**config.mk**
```make
export PLATFORM = asap7
export DESIGN_NAME = riscv_v_rf_wb_seq_flat
export DESIGN_NICKNAME = d
export VERILOG_FILES = /design/src/rtl/riscv_v_rf_wb_seq_if.sv /design/src/rtl/riscv_v_rf_wb_seq.sv /design/src/flat_wrapper.sv
export SDC_FILE = /design/constraint.sdc
export NUM_CORES = 1
export LEC_CHECK = 0
export BUFFER_PORTS_ARGS = -buffer_cell BUFx2_ASAP7_75t_R
export CAP_MARGIN = 20
export CORE_MARGIN = 1
export CORE_UTILIZATION = 46
export CORNER = BC
export CTS_BUF_LIST = BUFx2_ASAP7_75t_R BUFx4_ASAP7_75t_R BUFx8_ASAP7_75t_R
export CTS_CLUSTER_DIAMETER = 8
export DETAILED_ROUTE_END_ITERATION = 12
export PLACE_DENSITY = 0.68
export REMOVE_ABC_BUFFERS = 1
export SYNTH_ARGS = -nofsm -noshare
export SYNTH_HDL_FRONTEND = slang
export SYNTH_SLANG_ARGS = --single-unit
```
**constraint.sdc**
```tcl
# times in ps, capacitances in fF
create_clock -name clk -period 390 [get_ports clk]
set_clock_uncertainty 5 [all_clocks]
set_input_delay 78 -clock clk [delete_from_list [all_inputs] [get_ports clk]]
set_output_delay 78 -clock clk [all_outputs]
set_load 3 [all_outputs]
```
**src/rtl/riscv_v_rf_wb_seq_if.sv**
```systemverilog
// riscv_v_rf_wb_seq_if: result-beat valid/ready bus from vector execute/load units
interface riscv_v_rf_wb_seq_if #(
  parameter int DATA_BYTES = 16,
  parameter int ADDR_W     = 5
);
  localparam int VL_W = $clog2(DATA_BYTES) + 1;
  logic                    valid;
  logic                    ready;
  logic [ADDR_W-1:0]       vd;
  logic [DATA_BYTES*8-1:0] data;
  logic [1:0]              sew;
  logic [VL_W-1:0]         vl;
  logic [VL_W-1:0]         vstart;
  logic                    vm;
  logic [DATA_BYTES-1:0]   mask;
  modport master (output valid, vd, data, sew, vl, vstart, vm, mask, input ready);
  modport slave  (input valid, vd, data, sew, vl, vstart, vm, mask, output ready);
endinterface

```
**src/rtl/riscv_v_rf_wb_seq.sv**
```systemverilog
// riscv_v_rf_wb_seq: queues vector result beats and drives the RF byte-enabled write port
module riscv_v_rf_wb_seq #(
  parameter int DATA_BYTES = 16,
  parameter int ADDR_W     = 5,
  parameter int FIFO_DEPTH = 2
) (
  input  logic                            clk,
  input  logic                            rst_n,
  riscv_v_rf_wb_seq_if.slave              in_if,
  input  logic                            rf_wr_stall,
  output logic [ADDR_W-1:0]               wr_addr,
  output logic [DATA_BYTES*8-1:0]         data_in,
  output logic [DATA_BYTES-1:0]           wr_en,
  input  logic [ADDR_W-1:0]               query_addr,
  output logic                            query_hit,
  output logic [$clog2(FIFO_DEPTH):0]     fifo_count
);
  localparam int PW = $clog2(FIFO_DEPTH);
  localparam int CW = PW + 1;
  logic [ADDR_W-1:0]       vd_q   [FIFO_DEPTH];
  logic [DATA_BYTES*8-1:0] data_q [FIFO_DEPTH];
  logic [DATA_BYTES-1:0]   be_q   [FIFO_DEPTH];
  logic [PW-1:0]           wr_ptr, rd_ptr;
  logic [CW-1:0]           count;
  logic                    push, pop;
  logic [DATA_BYTES-1:0]   be;
  int                      ne, vl_eff;
  assign in_if.ready = rst_n && (count != CW'(FIFO_DEPTH));
  assign push        = in_if.valid && in_if.ready;
  assign pop         = (count != '0) && !rf_wr_stall;
  assign wr_addr     = vd_q[rd_ptr];
  assign data_in     = data_q[rd_ptr];
  assign wr_en       = pop ? be_q[rd_ptr] : '0;
  assign fifo_count  = count;
  // byte enable: byte b belongs to element b>>sew, active inside [vstart, min(vl,NE)) and unmasked
  always_comb begin
    be     = '0;
    ne     = DATA_BYTES >> in_if.sew;
    vl_eff = int'(in_if.vl) < ne ? int'(in_if.vl) : ne;
    for (int b = 0; b < DATA_BYTES; b++)
      be[b] = (b >> in_if.sew) >= int'(in_if.vstart) && (b >> in_if.sew) < vl_eff &&
              (in_if.vm || in_if.mask[b >> in_if.sew]);
  end
  // in-order circular FIFO; async reset drops every queued beat
  always_ff @(posedge clk or negedge rst_n) begin
    if (!rst_n) begin
      wr_ptr <= '0;
      rd_ptr <= '0;
      count  <= '0;
      for (int i = 0; i < FIFO_DEPTH; i++) begin
        vd_q[i]   <= '0;
        data_q[i] <= '0;
        be_q[i]   <= '0;
      end
    end else begin
      if (push) begin
        vd_q[wr_ptr]   <= in_if.vd;
        data_q[wr_ptr] <= in_if.data;
        be_q[wr_ptr]   <= be;
        wr_ptr         <= wr_ptr + PW'(1);
      end
      if (pop) rd_ptr <= rd_ptr + PW'(1);
      count <= count + CW'(push) - CW'(pop);
    end
  end
  // pending-write query over occupied entries, walked from the head
  always_comb begin
    query_hit = 1'b0;
    for (int k = 0; k < FIFO_DEPTH; k++)
      query_hit = query_hit || (k < int'(count) && vd_q[rd_ptr + PW'(k)] == query_addr);
  end
endmodule
```
**src/flat_wrapper.sv**
```systemverilog
// flat-port wrapper written by rule: the top's interface ports become plain ports
module riscv_v_rf_wb_seq_flat 
#(
  parameter int DATA_BYTES = 16,
  parameter int ADDR_W     = 5,
  parameter int FIFO_DEPTH = 2
)
  (clk, rst_n, rf_wr_stall, wr_addr, data_in, wr_en, query_addr, query_hit, fifo_count, in_if_valid, in_if_vd, in_if_data, in_if_sew, in_if_vl, in_if_vstart, in_if_vm, in_if_mask, in_if_ready);
  riscv_v_rf_wb_seq_if #(.DATA_BYTES(DATA_BYTES), .ADDR_W(ADDR_W)) in_if_i ();
  input  logic clk;
  input  logic rst_n;
  input  logic rf_wr_stall;
  output logic [ADDR_W-1:0] wr_addr;
  output logic [DATA_BYTES*8-1:0] data_in;
  output logic [DATA_BYTES-1:0] wr_en;
  input  logic [ADDR_W-1:0] query_addr;
  output logic query_hit;
  output logic [$clog2(FIFO_DEPTH):0] fifo_count;
  input wire logic [$bits(in_if_i.valid)-1:0] in_if_valid;
  input wire logic [$bits(in_if_i.vd)-1:0] in_if_vd;
  input wire logic [$bits(in_if_i.data)-1:0] in_if_data;
  input wire logic [$bits(in_if_i.sew)-1:0] in_if_sew;
  input wire logic [$bits(in_if_i.vl)-1:0] in_if_vl;
  input wire logic [$bits(in_if_i.vstart)-1:0] in_if_vstart;
  input wire logic [$bits(in_if_i.vm)-1:0] in_if_vm;
  input wire logic [$bits(in_if_i.mask)-1:0] in_if_mask;
  output wire logic [$bits(in_if_i.ready)-1:0] in_if_ready;
  assign in_if_i.valid = in_if_valid;
  assign in_if_i.vd = in_if_vd;
  assign in_if_i.data = in_if_data;
  assign in_if_i.sew = in_if_sew;
  assign in_if_i.vl = in_if_vl;
  assign in_if_i.vstart = in_if_vstart;
  assign in_if_i.vm = in_if_vm;
  assign in_if_i.mask = in_if_mask;
  assign in_if_ready = in_if_i.ready;
  riscv_v_rf_wb_seq #(.DATA_BYTES(DATA_BYTES), .ADDR_W(ADDR_W), .FIFO_DEPTH(FIFO_DEPTH)) u_core (.clk(clk), .rst_n(rst_n), .in_if(in_if_i), .rf_wr_stall(rf_wr_stall), .wr_addr(wr_addr), .data_in(data_in), .wr_en(wr_en), .query_addr(query_addr), .query_hit(query_hit), .fifo_count(fifo_count));
endmodule
```
# == After elaboration in Yosys (flattened, before gate mapping) ==
# Index checks and enable logic that the tools add are counted.
# Widths: inputs -> output; s select.
# word_totals
output_inout_bits,153
word_cells,219
regBits,302
# op_classes
shift,17
add_sub_neg,4
bitwise_logic,3
n_mux,71
n_lt_le_gt_ge,55
n_reduce_logical,57
eq_ne,3
# op_table
cell,n
$ge 32x6->1,16
$lt 32x32->1,16
$lt 32x6->1 const B,16
$mux 128,4
$bwmux 256,1
$shr 4x2->32 const A,8
$demux 128 s1,1
$shr 3x2->32 const A,4
$mux 16,5
$bmux 1 s4,16
$shr 1x2->32 const A,2
$shr 2x2->32 const A,2
$logic_and 1x1->1,38
$mux 5,7
$bwmux 32,1
$lt 6x32->1,1
$mux 1,32
$mux 32,1
$shr 5x2->32 const A,1
$logic_or 1x1->1,17
$demux 16 s1,1
$bwmux 10,1
$eq 5x5->1,2
$ge 2x2->1 const B,3
other kinds (10),14

# == Depth between registers and ports, before layout ==
# logic_depth
ltp_word,8
ltp_mapped,9
ltp_nobuf,7

# == Worst setup path after synthesis ==
# No wires, ideal clock.
# synth_timing
path_kind,register -> output
from,reg u_core.rd_ptr
to,out data_in[100]
t_arrival_ps,192.6
path_slack_ps,114.4
required_time_ps,307.0
stages_incl_launch_ff,8
cell_sequence,DFFASRHQNx1 > BUFx2 > BUFx2 > BUFx2 > BUFx2 > BUFx2 > NAND2x1 > OA21x2
# synth_between
elab_chain_cells,4
# synth_rtl
element,line_no,rtl
start: declaration,riscv_v_rf_wb_seq.sv:23,"logic [PW-1:0] wr_ptr, rd_ptr;"
start signal: assignment,riscv_v_rf_wb_seq.sv:62,if (pop) rd_ptr <= rd_ptr + PW'(1);
$not 1->2 (not written as such),riscv_v_rf_wb_seq.sv:32,assign data_in = data_q[rd_ptr];
$mux 128 (not written as such) (3 in series),riscv_v_rf_wb_seq.sv:32,
end: declaration,flat_wrapper.sv:14,output logic [DATA_BYTES*8-1:0] data_in;
# Every way passes these cells. The select of a mux whose other input is x is not followed.

# == Worst setup path after layout ==
# layout_timing
from,reg u_core.rd_ptr
to,out data_in[37]
# Same word-level chain as after synthesis.

==> metrics <==
Worst-Margin Slew=254 ps; sequential area share after synthesis=48.0%; Period minus WS final=350 ps; busiest grt layer=M2; area post-placement=274 um^2; worst r2r path cells=5; Routed Wire Length=5680 um; Bufs on Longest Clock Path=3; Die Wd=24.8 um; worst r2r src=u_core.wr_ptr$_DFFE_PN0P_; pwr/cell area=23600 mW/mm^2; WP data required=307 ps; Synth Flop Type=DFFASRHQNx1; H-tree levels=2; Root Driver=BUFx8; number of cell rows=84; routed len/inst=2.28 um; I/O pins=324; largest net degree at the start of global routing=124; fmax=2850 MHz; DRT antenna net count=0; max-capacitance violation count=0; Synth cell types=41; drt pass-1 iters=5; Pleak=134 nW; Vias=17963; Final Hold Fails=0; post-synthesis async set-or-reset flop share=100%; Cell Count, Final, Fillers Out=2490; CP Launch Type=register; status=finished clean; via/cell ratio=7.21; post-CTS sizing=0; Cells after DPL=2424; clock slew at reported path FFs=12 ps; final worst-path cycle share=89.9%; total track usage=11.1%; Layout fillers=2787; synth warn=1; CP Capture Type=output port; setup slack after layout=39.5 ps; input/output buffers=323; Num CTS Buffers=37; unrepaired setup endpoints after global routing=false; Worst Hold Class=in -> async; M4 Track Usage GR=3.39%; Reg-to-Reg End=u_core.be_q[1]$_DFFE_PN0P_; fin nets=2470; Starting Density=46.3%; CTS tree=built; total gr overflow=0; Clock Sinks=302; M2 usage in global routing=26.5%; Die Ht=24.8 um; Final setup viols=0; Detailed Route Iter0 Violations=412; Post-Route Utilization=55.0%; cell area after layout=283 um^2; max-slew violation count=0; crit path kind=reg -> out; PnR Total Power=0.00670 W; CP arrival=267 ps; crit path max fanout=36; Area Overhead vs Synth=18.8%; core region area=516 um^2; Synth Area per Inst=0.137 um^2; Mapped Cells=1735; Final HPWL DP=3860 um; Max VDD drop=6.35 mV; layout cell share with drive strength beyond 1=29.0%; first-pass GRT wire length=8870 um; synthesized flop and latch total=302; RePlAce Congestion=0.562; M3 Usage GRT=22.1%; Slew HR=20.6%; Clock Latency Late Sink=63 ps; antenna fix cells=0; vias in the first global route=16663; die area=614 um^2; DRC=0; Place WS=79.0 ps; Post-Syn Area=238 um^2; FF-to-FF setup slack=106 ps
==> final cells by class <==
class                      count  area [um^2]  share of cell area (%)
multi-input combinational   1126          106                    37.4
tie                          302         13.2                    4.66
clock inverter                 7        0.481                   0.170
tap                          168         4.90                    1.73
inverter                     168         7.42                    2.62
clock buffer                  55         8.50                    3.00
sequential                   302          114                    40.4
timing repair buffer         362         28.4                    10.0
==> per-stage QoR <==
step / TNS [ps] / hold WS, ps
2_1_floorplan: -128890 / 40.1
3_3_place_gp: 0 / 41.6
3_5_place_dp: 0 / 41.5
4_1_cts: 0 / 12.2
5_1_grt: 0 / 11.8
6_report: 0 / 16.7
==> what timing repair did <==
| item | CTS | global route |
|---|---|---|
| hold buffers | 1 | 0 |
| hold endpoints to repair | 2 | 0 |
| setup buffers | 0 | 3 |
| setup endpoints to repair | 0 | 3 |
==> how the worst max path moves through the flow <==
stage	slack, ps	startpoint	end	cells after the start
after CTS	8	u_core.rd_ptr$_DFFE_PN0P_	query_hit	7
after global placement	79	u_core.rd_ptr$_DFFE_PN0P_	query_hit	7
after floorplan	-639	u_core.rd_ptr$_DFFE_PN0P_	query_hit	6
after detailed placement	79	u_core.rd_ptr$_DFFE_PN0P_	query_hit	7
final	40	u_core.rd_ptr$_DFFE_PN0P_	data_in[37]	6
after global routing	33	u_core.rd_ptr$_DFFE_PN0P_	query_hit	8
==> flip-flops by register name (all words and copies together), names as in the netlist <==
| name | count |
|---|---|
| u_core.rd_ptr | 1 |
| u_core.wr_ptr | 1 |
| u_core.be_q | 32 |
| u_core.data_q | 256 |
| u_core.vd_q | 10 |
| u_core.fifo_count | 2 |
==> critical path, stage by stage, from the launching register on <==
cell and delay (ps):
DFFASRHQNx1 42, BUFx6f 19, BUFx6f 24, BUFx6f 29, NAND2x1 21, OA21x2 18
BUFx2 17
==> cell families after synthesis <==
kind of cell               share of synthesized area, %
AOI/OAI and AO/OA                                  23.9
xor gates and xnor gates                           1.08
adders and majority gates                        0.0550
buffers and inverters                              7.55
DFF                                                48.0
other                                            0.0183
and+or+nand+nor                                    19.4
==> cell usage after synthesis (all sizes together) (10+ instances only) <==
cell,count,area [um^2]
AOI21,23,2.68
AND3,145,12.7
OA21,153,15.6
NAND2,161,14.1
OR2,13,1.14
OR3,10,0.875
BUF,138,10.6
AO21,339,29.7
INV,168,7.39
AO32,11,1.28
NOR2,150,13.1
AND2,30,2.74
OAI21,15,1.75
DFFASRHQN,302,114
OA211,23,2.68
==> power by group <==
part / leakage (nW) / total, W / switching (W) / internal, W
clock: 7.49 / 0.000971 / 0.000421 / 0.000551
sequential: 34.3 / 0.00224 / 0.000336 / 0.00190
combinational: 92.2 / 0.00349 / 0.00182 / 0.00167
total: 134 / 0.00670 / 0.00257 / 0.00412
==> layout by cell type, fill, tap and decap left out, drive strengths merged, types with 2 or more instances in the layout <==
cell	netlist	layout
OR2	13	13
OAI21	15	15
OA21	153	153
NOR2	150	150
OAI22	3	3
OR4	5	5
XNOR2	9	9
AO221	9	9
INV	168	175
OR3	10	10
AO21	339	339
OA22	2	2
XOR2	7	7
DFFASRHQN	302	302
TIEHI	1	302
AND4	8	8
AOI21	23	23
AND2	30	30
AO22	3	3
AND3	145	145
NAND2	161	161
OA211	23	23
BUF	138	417
AO32	11	11
==> routing by layer <==
metal | vias to the layer above | routed length [um]
M4 | 223 | 683
M1 | 6594 | -
M2 | 9921 | 2060
M3 | 1225 | 2740
M6 | 0 | 0
M7 | - | 0
M5 | 0 | 193
(Power assumes the default switching activity.)
